===== src/rtl/apb_req_arbiter.sv =====
// apb_req_arbiter: round-robin arbiter and APB master that shares one APB slave between two requesters
// Optional feature macro: APB_TIMEOUT_EN ends an ACCESS phase with an error after TIMEOUT_CYCLES cycles.
// Ports:
//   PCLK, PRESETn          clock and asynchronous active-low reset
//   req_valid/req_write    per-requester pending flag and direction (bit i = requester i)
//   req_addr/req_wdata     per-requester address and write-data lanes
//   req_ready              one-hot combinational accept strobe, only while idle
//   rsp_valid/rsp_err      one-hot one-cycle completion pulse and its error flag
//   rsp_rdata              read data of the last completion, 0 after writes and timeouts
//   PSELx..PSLVERR         APB master-side pins
module apb_req_arbiter #(
    parameter int ADDR_WIDTH     = 4,
    parameter int DATA_WIDTH     = 128,
    parameter int TIMEOUT_CYCLES = 16
) (
    input  logic                    PCLK,
    input  logic                    PRESETn,
    input  logic [1:0]              req_valid,
    input  logic [1:0]              req_write,
    input  logic [2*ADDR_WIDTH-1:0] req_addr,
    input  logic [2*DATA_WIDTH-1:0] req_wdata,
    output logic [1:0]              req_ready,
    output logic [1:0]              rsp_valid,
    output logic [DATA_WIDTH-1:0]   rsp_rdata,
    output logic                    rsp_err,
    output logic                    PSELx,
    output logic                    PENABLE,
    output logic                    PWRITE,
    output logic [ADDR_WIDTH-1:0]   PADDR,
    output logic [DATA_WIDTH-1:0]   PWDATA,
    input  logic [DATA_WIDTH-1:0]   PRDATA,
    input  logic                    PREADY,
    input  logic                    PSLVERR
);
    typedef enum logic [1:0] {IDLE, SETUP, ACCESS} state_t;

    if (TIMEOUT_CYCLES < 1) begin : g_bad_timeout
        $error("TIMEOUT_CYCLES must be at least 1");
    end

    state_t                  state_q, state_d;
    logic                    last_q, last_d;
    logic                    psel_q, psel_d;
    logic                    penable_q, penable_d;
    logic                    pwrite_q, pwrite_d;
    logic [ADDR_WIDTH-1:0]   paddr_q, paddr_d;
    logic [DATA_WIDTH-1:0]   pwdata_q, pwdata_d;
    logic [1:0]              rsp_valid_q, rsp_valid_d;
    logic                    rsp_err_q, rsp_err_d;
    logic [DATA_WIDTH-1:0]   rsp_rdata_q, rsp_rdata_d;
    logic                    gnt;
    logic                    done;

    // On a tie the requester that was not served last wins.
    assign gnt = (&req_valid) ? ~last_q : req_valid[1];

`ifdef APB_TIMEOUT_EN
    localparam int CW = $clog2(TIMEOUT_CYCLES) + 1;
    localparam logic [CW-1:0] CNT_LAST = CW'(TIMEOUT_CYCLES - 1);
    logic [CW-1:0] cnt_q, cnt_d;
    // A timeout is a completion without PREADY; it reports an error and no data.
    assign done = PREADY || cnt_q == CNT_LAST;
`else
    assign done = PREADY;
`endif

    always_comb begin
        state_d     = state_q;
        last_d      = last_q;
        psel_d      = psel_q;
        penable_d   = penable_q;
        pwrite_d    = pwrite_q;
        paddr_d     = paddr_q;
        pwdata_d    = pwdata_q;
        rsp_valid_d = 2'b00;
        rsp_err_d   = 1'b0;
        rsp_rdata_d = rsp_rdata_q;
        req_ready   = 2'b00;
`ifdef APB_TIMEOUT_EN
        cnt_d       = cnt_q;
`endif
        case (state_q)
            IDLE: if (|req_valid) begin
                req_ready = gnt ? 2'b10 : 2'b01;
                pwrite_d  = req_write[gnt];
                paddr_d   = gnt ? req_addr[2*ADDR_WIDTH-1:ADDR_WIDTH] : req_addr[ADDR_WIDTH-1:0];
                pwdata_d  = gnt ? req_wdata[2*DATA_WIDTH-1:DATA_WIDTH] : req_wdata[DATA_WIDTH-1:0];
                psel_d    = 1'b1;
                penable_d = 1'b0;
                last_d    = gnt;
                state_d   = SETUP;
            end
            SETUP: begin
                penable_d = 1'b1;
                state_d   = ACCESS;
`ifdef APB_TIMEOUT_EN
                cnt_d     = '0;
`endif
            end
            ACCESS: if (done) begin
                psel_d      = 1'b0;
                penable_d   = 1'b0;
                rsp_valid_d = last_q ? 2'b10 : 2'b01;
                rsp_err_d   = !PREADY || PSLVERR;
                rsp_rdata_d = (pwrite_q || !PREADY) ? '0 : PRDATA;
                state_d     = IDLE;
            end else begin
`ifdef APB_TIMEOUT_EN
                cnt_d = cnt_q + 1'b1;
`endif
            end
            default: state_d = IDLE;
        endcase
    end

    always_ff @(posedge PCLK or negedge PRESETn) begin
        if (!PRESETn) begin
            state_q     <= IDLE;
            last_q      <= 1'b1;
            psel_q      <= 1'b0;
            penable_q   <= 1'b0;
            pwrite_q    <= 1'b0;
            paddr_q     <= '0;
            pwdata_q    <= '0;
            rsp_valid_q <= 2'b00;
            rsp_err_q   <= 1'b0;
            rsp_rdata_q <= '0;
`ifdef APB_TIMEOUT_EN
            cnt_q       <= '0;
`endif
        end else begin
            state_q     <= state_d;
            last_q      <= last_d;
            psel_q      <= psel_d;
            penable_q   <= penable_d;
            pwrite_q    <= pwrite_d;
            paddr_q     <= paddr_d;
            pwdata_q    <= pwdata_d;
            rsp_valid_q <= rsp_valid_d;
            rsp_err_q   <= rsp_err_d;
            rsp_rdata_q <= rsp_rdata_d;
`ifdef APB_TIMEOUT_EN
            cnt_q       <= cnt_d;
`endif
        end
    end

    assign PSELx     = psel_q;
    assign PENABLE   = penable_q;
    assign PWRITE    = pwrite_q;
    assign PADDR     = paddr_q;
    assign PWDATA    = pwdata_q;
    assign rsp_valid = rsp_valid_q;
    assign rsp_err   = rsp_err_q;
    assign rsp_rdata = rsp_rdata_q;
endmodule


===== config.mk =====
export PLATFORM = ihp-sg13g2
export DESIGN_NAME = apb_req_arbiter
export DESIGN_NICKNAME = d
export VERILOG_FILES = /design/src/rtl/apb_req_arbiter.sv
export SDC_FILE = /design/constraint.sdc
export NUM_CORES = 1
export LEC_CHECK = 0
export BUFFER_PORTS_ARGS = -buffer_cell sg13g2_buf_2
export CORE_MARGIN = 20
export CORE_UTILIZATION = 44
export DETAILED_ROUTE_END_ITERATION = 6
export GPL_TIMING_DRIVEN = 0
export PLACE_DENSITY = 0.76
export SLEW_MARGIN = 5
export SYNTH_ARGS = -nofsm -noshare
export SYNTH_HDL_FRONTEND = slang
export SYNTH_SLANG_ARGS = --single-unit

===== constraint.sdc =====
create_clock -name PCLK -period 0.85 [get_ports PCLK]
set_input_delay 0.085 -clock PCLK [delete_from_list [all_inputs] [get_ports PCLK]]
set_output_delay 0.085 -clock PCLK [all_outputs]
set_load 0.01 [all_outputs]

Word-level counts from Yosys, hierarchy flattened

Cells that the tools add are included.

Register bits after elaboration: 269
Output and inout bits: 268
Logic and storage cells: 51

Order comparisons: 1
Eq/ne operators: 4
Mux-type cells: 22
Bitwise gates (word level): 1
Reduce and logical (&&, ||, !) cells: 13

Operator list:

| operator                                                                      | number |
|---|---|
| 128-bit two-way mux                                                           | 2 |
| 2-bit two-way mux                                                             | 8 |
| 1-bit two-way mux                                                             | 8 |
| 2-bit AND reduction                                                           | 4 |
| 2-bit one-hot mux with 3 select lines                                         | 1 |
| 3-bit AND reduction                                                           | 2 |
| 4-bit two-way mux                                                             | 1 |
| 2-bit inequality test (second input constant)                                 | 2 |
| 1-bit one-hot mux with 3 select lines                                         | 1 |
| 3-bit nonzero test                                                            | 1 |
| 2-bit by 1-bit equality test with 1-bit output (second input constant)        | 1 |
| 2-bit equality test (second input constant)                                   | 1 |
| 2-bit zero test                                                               | 1 |
| 1-bit logical OR                                                              | 2 |
| 1-bit by 2-bit less-than comparator with 1-bit output (second input constant) | 1 |
| 1-bit one-hot mux with 2 select lines                                         | 1 |
| 2-bit nonzero test                                                            | 1 |
| 2-bit OR reduction                                                            | 1 |
| 1-bit zero test                                                               | 1 |
| 1-bit NOT                                                                     | 1 |

Logic depth before layout (Yosys ltp)

Gate-level depths: netlist of run 1.

Depth after elaboration: 5
Gate-level depth with buffers: 8

Worst setup path before layout of run 1

Ideal clock, no wire load.

Kind: register to register
From: register state_q[1]
To: register pwdata_q[90] (netlist: PWDATA[90])
Setup time: 0.128 ns
Data arrival time: 0.837 ns
Slack: -0.115 ns
Stages on the path, launching flop included: 9
Buffers on the path: 5
Cell sequence: dfrbpq_1 -> buf_4 -> or2_1 -> buf_4 -> or2_1 -> buf_4 -> buf_8 -> buf_8 -> a22oi_1

Cells in the longest elaborated chain, start to end: 2

RTL lines:

| element                              | RTL line | RTL |
|---|---|---|
| start: declaration                   | 41       | `state_t state_q, state_d;` |
| start signal: assignment             | 132      | `state_q <= state_d;` |
| 2-bit zero test                      | 82       | `case (state_q)` |
| 2-bit AND reduction (no source line) | n/a      |  |
| end signal: assignment               | 138      | `pwdata_q <= pwdata_d;` |
| end: declaration                     | 47       | `logic [DATA_WIDTH-1:0] pwdata_q, pwdata_d;` |

Every way passes these cells.
A chain may end at the register's enable or synchronous reset.

Worst setup path after layout of run 1

From: register state_q[0]
To: register pwdata_q[65] (netlist: PWDATA[65])

Same word-level chain as after synthesis.

==> impl_metrics.env, run 1 <==
export IMPL_place_hpwl_um=75600
export IMPL_tns_ps=-85720
export IMPL_yosysSeqAreaShare_pct=53.9
export IMPL_syn_inst=1506
export IMPL_cp_arrival_ps=1500
export IMPL_grt_pass1_vias=17700
export IMPL_internal_power_uw=44200
export IMPL_maxSlewViolCount=0
export IMPL_final_util_pct=74.7
export IMPL_timing_final_crit_share_pct=159
export IMPL_tap_cells=0
export IMPL_dr_total_vias=18600
export IMPL_port_buffers=666
export IMPL_power_share_switching_pct=30.8
export IMPL_power_uw=63800
export IMPL_die_w_um=276
export IMPL_die_area_mm2=0.0760
export IMPL_syn_nets=1906
export IMPL_grt_usage_pct=17.7
export IMPL_cap_violations=0
export IMPL_first_iter_violations=2136
export IMPL_power_frac_comb_pct=38.3
export IMPL_cts_buffers=43
export IMPL_design_core_area_mm2=0.0542
export IMPL_wirelength_um=111000
export IMPL_num_fill_cells=2052
export IMPL_synth_area_per_cell_um2=16.2
export IMPL_fin_skew_ps=20.3
export IMPL_grt_antenna_before_repair=0
export IMPL_clockRootBuffer="buf_8"
export IMPL_synth_ff_type="dfrbpq_1"
export IMPL_drc_errors=0
export IMPL_pwr_share_clk_pct=18.7
export IMPL_worst_pin_slew_ps=306
export IMPL_ir_drop_uv=49400
export IMPL_fin_ws_ps=-505
export IMPL_grt_pass1_wl_um=151000
export IMPL_ys_warn_count=1
export IMPL_place_inst=2373
export IMPL_cts_tree="built"
export IMPL_ant_nets=0
export IMPL_max_freq_mhz=738
export IMPL_worstPathRequired_ps=1000
export IMPL_holdWs_ps=50.6
export IMPL_fin_cells=2718
export IMPL_overflow=0
export IMPL_critPathCaptureType="flip-flop"
export IMPL_drv_fanout=0
export IMPL_hold_viol=0
export IMPL_pwr_share_seq_pct=43.0
export IMPL_critPathMaxFanout=8
export IMPL_ys_types=21
export IMPL_reg2regPathDepth=10
export IMPL_min_path_type="input port to flip-flop"
export IMPL_fin_crit_ps=1360
export IMPL_rsz0062_at_grt="yes"
export IMPL_leakagePower_uw=1.33
export IMPL_clock_path_buffers=3
export IMPL_cts_sinks=269
export IMPL_routed_via_density=6.83
export IMPL_syn_area_mm2=0.0244
export IMPL_clk_latency_ps=320
export IMPL_num_rows=61
export IMPL_switchingPower_uw=19600
export IMPL_fin_nets=3113
export IMPL_initial_core_util_pct=45.1
export IMPL_syn_to_final_growth_pct=65.8
export IMPL_io_pins=668
export IMPL_diodes=0
export IMPL_clk_pin_slew_ps=30
export IMPL_grt_max_degree=11
export IMPL_powerDensity_mw_per_mm2=1580
export IMPL_setup_viol=343
export IMPL_wire_per_inst_um=40.9
export IMPL_drt_pass1_iter_count=5
export IMPL_drive_gt1_share_pct=33.4
export IMPL_slew_headroom_pct=87.8
export IMPL_hold_depth=3
export IMPL_path_class="flip-flop to flip-flop"
export IMPL_status="complete, but fails checks"
export IMPL_violations="setup timing"
export IMPL_synth_seq_cells=269
export IMPL_startpoint_type="flip-flop"
export IMPL_die_y_um=276
export IMPL_place_congestion=0.661
export IMPL_htree_levels=3
==> layer usage <==
metal	up-vias	GRT usage (%)	routed length [um]
Metal5	-	0.346	1350
Metal2	8862	41.9	50000
Metal3	1671	27.8	47900
Metal4	115	2.31	11900
Metal1	7928	-	-
==> worst max-delay path: stages, from the launching register on <==
cell and delay [ps]:
dfrbpq_2 180, or2_1 110, or2_2 160, buf_16 90, buf_16 70, buf_16 70
buf_1 100, buf_16 100, buf_8 80, buf_4 100, a22oi_1 160
==> kinds of logic after synthesis <==
| kind of cell | after synthesis | synth area share (%) |
|---|---|---|
| DFF | 269 | 53.9 |
| and+or+nand+nor | 402 | 13.0 |
| muxes | 1 | 0.0743 |
| buffers and inverters | 302 | 9.28 |
| AOI/OAI and AO/OA | 532 | 23.7 |
==> layout make-up <==
type	instances	area [um^2]	area share (%)
Buffer	157	1970	4.87
Clock buffer	50	2050	5.06
Inverter	140	775	1.91
Multi-Input combinational cell	935	9020	22.3
Sequential cell	269	13200	32.5
Timing Repair Buffer	1167	13500	33.4
==> cells in the final DEF (no fill, tap or decap), drive strengths merged <==
| master | instances |
|---|---|
| a21o | 1 |
| a221oi | 133 |
| a22oi | 134 |
| and2 | 134 |
| buf | 1112 |
| dfrbpq | 269 |
| dlygate4sd3 | 262 |
| inv | 140 |
| mux2 | 1 |
| nand2 | 257 |
| nand2b | 1 |
| nand3 | 1 |
| nand3b | 1 |
| nor2 | 5 |
| nor2b | 1 |
| o21ai | 264 |
| or2 | 2 |
==> state kept, by name, summed over array words and instances, names as in the netlist <==
signal and cells:
rsp_err 1, rsp_valid 2, state_q 2, PWDATA 128, last_q 1, PSELx 1, rsp_rdata 128, PWRITE 1
PENABLE 1, PADDR 4
==> worst paths after layout <==
path | startpoint | endpoint | slack [ps]
max in group asynchronous | PRESETn | PWDATA[57] | -280
worst max-delay path | state_q[0] | PWDATA[65] | -510
min in group asynchronous | PRESETn | PWDATA[98] | 290
worst min register to register | rsp_rdata[122] | rsp_rdata[122] | 280
worst min-delay path | req_write[0] | PWRITE | 50
worst max register to register | state_q[0] | PWDATA[65] | -510
==> power by group through the flow <==
stage | logic (uW) | registers (uW) | clock network (uW)
after floorplan | 7440 | 27900 | 0
after global placement | 16800 | 27100 | 0
after detailed placement | 18300 | 27000 | 0
after CTS | 22400 | 27000 | 11600
after global routing | 25700 | 27700 | 12300
final | 24400 | 27500 | 11900
==> cell usage after synthesis (all sizes together), types with 2 or more instances <==
master	n	area [um^2]
buf	162	1500
dfrbpq	269	13200
a22oi	134	1450
nand2	257	1870
nor2	5	36.3
inv	140	771
a221oi	133	1930
o21ai	264	2400
and2	134	1220
or2	2	18.1
==> through the flow <==
step,cell area (um^2),setup slack (ps)
final,40500,-505
after global routing,40500,-576
after CTS,40000,-602
after detailed placement,32000,-1380
after global placement,30500,-2910
after floorplan,24500,-108
==> what timing repair did <==
action / CTS / global route
resized for setup: 216 / 83
hold buffers: 262 / 0
setup buffers: 24 / 16
endpoints found under the setup margin: 347 / 391
pin swaps: 46 / 33
endpoints found under the hold margin: 262 / 0
Note: power is estimated with default switching activity, not from simulation.
==> run 2: changes to the inputs <==
BUFFER_PORTS_ARGS = unset   (was -buffer_cell sg13g2_buf_2)
CORE_UTILIZATION = 50   (was 44)
DONT_BUFFER_PORTS = 1   (was unset)
PLACE_DENSITY = 0.69   (was 0.76)
SETUP_SLACK_MARGIN = 0.3   (was unset)
==> run 2 against run 1 <==
Against the previous run:
- the flow finishes with violations (hold timing, setup timing)
- global-route usage shrank 1.1 points
- cell area fell by 14%
- maximum frequency fell by 8.2%
- cell count down 25%
- non-clock buffer count fell by 690
- power is 7.1% lower
- worst hold slack got worse by 140 ps
- die area decreased by 10%
- wire length is 17% lower
- clock skew is 6.2 ps lower
- largest power group unchanged
==> impl_metrics.env, run 2 (same netlist as run 1, synthesis figures left out) <==
export IMPL_syn_to_final_growth_pct=42.3
export IMPL_max_stage_delay_ps=180
export IMPL_die_w_um=261
export IMPL_drc_errors=0
export IMPL_place_hpwl_um=63600
export IMPL_clockRootBuffer="buf_8"
export IMPL_dr_total_vias=15400
export IMPL_design_core_area_mm2=0.0476
export IMPL_max_freq_mhz=677
export IMPL_worstPathRequired_ps=1020
export IMPL_fin_crit_ps=1480
export IMPL_fin_skew_ps=14.1
export IMPL_drt_pass1_iter_count=5
export IMPL_path_class="flip-flop to flip-flop"
export IMPL_cts_tree="built"
export IMPL_grt_antenna_before_repair=0
export IMPL_clk_latency_ps=320
export IMPL_fin_ws_ps=-627
export IMPL_tns_ps=-119100
export IMPL_slowest_stage="dfrbpq_2"
export IMPL_wirelength_um=92300
export IMPL_first_iter_violations=1664
export IMPL_grt_usage_pct=16.6
export IMPL_die_area_mm2=0.0682
export IMPL_hold_viol=76
export IMPL_slew_headroom_pct=82.7
export IMPL_mostFrequentLayoutCell="dlygate4sd3_1"
export IMPL_violations="hold timing, setup timing"
export IMPL_cap_violations=0
export IMPL_diodes=0
export IMPL_die_y_um=261
export IMPL_drive_gt1_share_pct=11.7
export IMPL_cp_arrival_ps=1650
export IMPL_grt_pass1_wl_um=127000
export IMPL_clock_path_buffers=3
export IMPL_grt_pass1_vias=14500
export IMPL_min_path_type="input port to async pin"
export IMPL_critPathCaptureType="flip-flop"
export IMPL_initial_core_util_pct=51.4
export IMPL_worstPathCellList="buf_8 > or2_1 > buf_8 > or2_1 > buf_8 > buf_16 > buf_16 > buf_16 > buf_8 > buf_16 > buf_16 > buf_16 > buf_16 > a22oi_1"
export IMPL_powerDensity_mw_per_mm2=1710
export IMPL_drv_fanout=0
export IMPL_metal3_wirelength_um=40100
export IMPL_htree_levels=3
export IMPL_io_pins=668
export IMPL_cts_sinks=269
export IMPL_status="complete, but fails checks"
export IMPL_wl_metal4_um=9060
export IMPL_routed_via_density=7.62
export IMPL_timing_final_crit_share_pct=174
export IMPL_num_rows=57
export IMPL_metal2Wirelength_um=42600
export IMPL_worst_pin_slew_ps=433
export IMPL_place_congestion=0.684
export IMPL_cts_buffers=43
export IMPL_leakagePower_uw=1.19
export IMPL_clk_pin_slew_ps=30
export IMPL_wire_per_inst_um=45.5
export IMPL_fin_nets=2423
export IMPL_startpoint_type="flip-flop"
export IMPL_ant_nets=0
export IMPL_port_buffers=0
export IMPL_maxSlewViolCount=0
export IMPL_final_util_pct=73.1
export IMPL_setup_viol=271
export IMPL_grt_max_degree=265
export IMPL_rsz0062_at_grt="yes"
export IMPL_critPathMaxFanout=8
export IMPL_holdWs_ps=-91.3
export IMPL_tap_cells=0
export IMPL_final_cell_mix="dlygate4sd3_1, dfrbpq_1, o21ai_1"
export IMPL_overflow=0
export IMPL_crit_top_cell="buf_16"
export IMPL_ir_drop_uv=22400
==> run 2: routing by layer <==
| metal | vias to the layer above | part of all wire [%] | track usage, % |
|---|---|---|---|
| Metal3 | 1339 | 43 | 25.6 |
| Metal2 | 7485 | 46 | 40.6 |
| Metal1 | 6547 | - | - |
| Metal4 | 73 | 9.8 | 1.71 |
| Metal5 | - | 0.62 | 0.211 |
==> run 2: worst max-delay path, delay by kind of cell, from the launching register on <==
family / cells / cell delay (ps)
flip-flops: 1 / 180
AO/OA/AOI/OAI: 1 / 100
buffers and inverters: 11 / 820
AND/OR/NAND/NOR: 2 / 240
==> run 2: what timing repair did <==
item / CTS / global route
pin swaps: 34 / 130
setup endpoints to repair: 536 / 675
setup buffers: 30 / 17
resized for setup: 176 / 107
hold endpoints to repair: 266 / 0
hold buffers: 268 / 0
==> run 2: metrics by stage <==
step | cells | total power, uW | area, um^2 | hold WS, ps | setup slack (ps)
2_1_floorplan | 1506 | 35600 | 24800 | 169 | -108
5_1_grt | 2028 | 61200 | 34800 | 0.717 | -694
4_1_cts | 2011 | 55800 | 33700 | 0.857 | -665
3_3_place_gp | 1506 | 39700 | 24800 | 177 | -354
3_5_place_dp | 1663 | 41100 | 25900 | 174 | -1320
6_report | 2028 | 59300 | 34800 | -91.3 | -627
==> run 2: worst paths after layout <==
kind	startpoint	end	slack, ps	cells past startpoint
setup / recovery	state_q[1]	PWDATA[58]	-630	14
hold / removal	PRESETn	PWDATA[78]	-90	0
setup reg to reg	state_q[1]	PWDATA[58]	-630	14
hold reg to reg	last_q	rsp_valid[1]	290	1
max in group asynchronous	PRESETn	PWDATA[76]	430	1
min in group PCLK	req_wdata[231]	PWDATA[103]	30	3
==> run 2: area by class of cell <==
| type | count | area [um^2] |
|---|---|---|
| Sequential cell | 269 | 13200 |
| Clock buffer | 50 | 2050 |
| Timing Repair Buffer | 472 | 7430 |
| Fill cell | 1814 | 12800 |
| Inverter | 140 | 782 |
| Multi-Input combinational cell | 935 | 9030 |
| Buffer | 162 | 2290 |
==> run 2: power by group <==
| part | switching [uW] | internal, uW |
|---|---|---|
| combinational | 8450 | 8880 |
| sequential | 5020 | 25200 |
| clock | 4120 | 7670 |
| total | 17600 | 41700 |
==> run 3: changes to the inputs <==
CELL_PAD_IN_SITES_DETAIL_PLACEMENT = 2   (was unset)
CELL_PAD_IN_SITES_GLOBAL_PLACEMENT = 2   (was unset)
CORE_UTILIZATION = 34   (was 50)
PLACE_DENSITY = 0.75   (was 0.69)
==> run 3 against run 2 <==
Against the previous run:
- setup slack got worse by 73 ps
- first-iteration DRC count fell by 0.48%
- power rose by 10%
- critical endpoint is now PWDATA[86]
- maximum frequency fell by 4.7%
- combinational power rose by 27%
- highest routed layer unchanged
- the run still ends with hold timing, setup timing unresolved
- core utilization fell by 19 points
- register-to-register slack got worse by 70 ps
- global-route usage fell by 0.82 points
- sequential power rose by 4%
==> impl_metrics.env, run 3 (same netlist as run 1, synthesis figures left out) <==
export IMPL_grt_antenna_before_repair=0
export IMPL_critPathCaptureType="flip-flop"
export IMPL_die_y_um=308
export IMPL_timing_final_crit_share_pct=182
export IMPL_multi_input_area_mm2=0.00926
export IMPL_max_freq_mhz=645
export IMPL_worst_pin_slew_ps=382
export IMPL_maxSlewViolCount=0
export IMPL_first_iter_violations=1656
export IMPL_dpl_instance_area_mm2=0.0259
export IMPL_hold_viol=40
export IMPL_port_buffers=0
export IMPL_overflow=0
export IMPL_holdWs_ps=-95.8
export IMPL_stdcell_area_mm2=0.0385
export IMPL_htree_levels=3
export IMPL_design_core_area_mm2=0.0709
export IMPL_place_congestion=0.638
export IMPL_min_path_type="input port to async pin"
export IMPL_ir_drop_uv=67100
export IMPL_clk_pin_slew_ps=30
export IMPL_place_hpwl_um=74200
export IMPL_setup_viol=271
export IMPL_routed_via_density=7.78
export IMPL_fin_cells=2134
export IMPL_wirelength_um=124000
export IMPL_slew_headroom_pct=84.8
export IMPL_clk_latency_ps=330
export IMPL_cts_sinks=269
export IMPL_initial_core_util_pct=34.5
export IMPL_die_area_mm2=0.0949
export IMPL_syn_to_final_growth_pct=57.6
export IMPL_r2r_start="state_q[1]"
export IMPL_io_pins=668
export IMPL_mostFrequentLayoutCell="dlygate4sd3_1"
export IMPL_clockRootBuffer="buf_8"
export IMPL_grt_pass1_vias=16100
export IMPL_critPathMaxFanout=7
export IMPL_register_area_mm2=0.0134
export IMPL_final_cell_mix="dlygate4sd3_1, o21ai_1, nand2_1"
export IMPL_drive_gt1_share_pct=21.3
export IMPL_powerDensity_mw_per_mm2=1700
export IMPL_drt_pass1_iter_count=5
export IMPL_rsz0062_at_grt="yes"
export IMPL_fin_skew_ps=12.0
export IMPL_startpoint_type="flip-flop"
export IMPL_power_uw=65300
export IMPL_critPathLaunch="state_q[1]"
export IMPL_grt_max_degree=270
export IMPL_violations="hold timing, setup timing"
export IMPL_cts_buffers=43
export IMPL_grt_pass1_wl_um=163000
export IMPL_num_fill_cells=4000
export IMPL_worstPathRequired_ps=1020
export IMPL_fin_nets=2529
export IMPL_fin_ws_ps=-700
export IMPL_die_w_um=308
export IMPL_tns_ps=-126360
export IMPL_fin_crit_ps=1550
export IMPL_clock_path_buffers=3
export IMPL_num_rows=70
export IMPL_ant_nets=0
export IMPL_grt_usage_pct=15.8
export IMPL_status="complete, but fails checks"
export IMPL_cap_violations=0
export IMPL_tap_cells=0
export IMPL_drc_errors=0
export IMPL_diodes=0
export IMPL_cp_arrival_ps=1720
export IMPL_leakagePower_uw=2.43
export IMPL_wire_per_inst_um=58.3
export IMPL_cts_tree="built"
export IMPL_dr_total_vias=16600
export IMPL_place_inst=1663
export IMPL_path_class="flip-flop to flip-flop"
export IMPL_drv_fanout=0
[run 3: cell types whose count changed in the layout (fill, tap and decap cells not counted), sizes merged]
cell	delta
dlygate4sd3	+84
buf	+22
[run 3: path summary, 6_finish.rpt]
path / endpoint / slack, ps / cells past startpoint
worst max-delay path: PWDATA[86] / -700 / 14
worst min-delay path: PWDATA[64] / -100 / 0
worst max register to register: PWDATA[86] / -700 / 14
worst min register to register: rsp_valid[1] / 300 / 1
max in group asynchronous: PWDATA[62] / 520 / 1
min in group PCLK: PENABLE / 10 / 3
[run 3: area by class of cell]
cell class,count,area share (%)
flip-flops and latches,269,34.7
clock buffers,50,5.32
multi-input cells,935,24.1
plain buffers,162,7.25
repair buffers,578,26.6
inverters,140,2.03
[run 3: repair_timing]
| item | CTS | global route |
|---|---|---|
| setup buffers | 53 | 16 |
| hold buffers | 346 | 6 |
| setup endpoints to repair | 536 | 653 |
| pin swaps | 89 | 89 |
| gates resized for setup | 536 | 62 |
| hold endpoints to repair | 265 | 8 |
[run 3: layer usage]
metal / global-route usage, % / vias to the layer above / wire, um
Metal1: - / 6743 / -
Metal2: 40.5 / 8663 / 63100
Metal3: 23.0 / 1159 / 50700
Metal4: 1.52 / 33 / 10300
Metal5: 0.0580 / - / 327
[run 3: per-stage QoR]
step	util [%]	setup WS [ps]
detailed placement	36.5	-1420
CTS	53.3	-711
global placement	34.9	-499
floorplan	-	-108
global route	54.3	-757
finish	54.3	-700
[run 3: power breakdown]
part	switching, uW	internal, uW
clock	4390	7680
sequential	5660	25600
combinational	10600	11400
total	20600	44700
[run 3: critical path, stage by stage (launching register included)]
cell      delay [ps]
dfrbpq_1         180
buf_8             80
or2_1            110
buf_8             80
or2_1            110
buf_8             80
buf_16            70
buf_16            70
buf_16            70
buf_8             70
buf_16            70
buf_16            80
buf_16            80
buf_1             80
a22oi_1          160
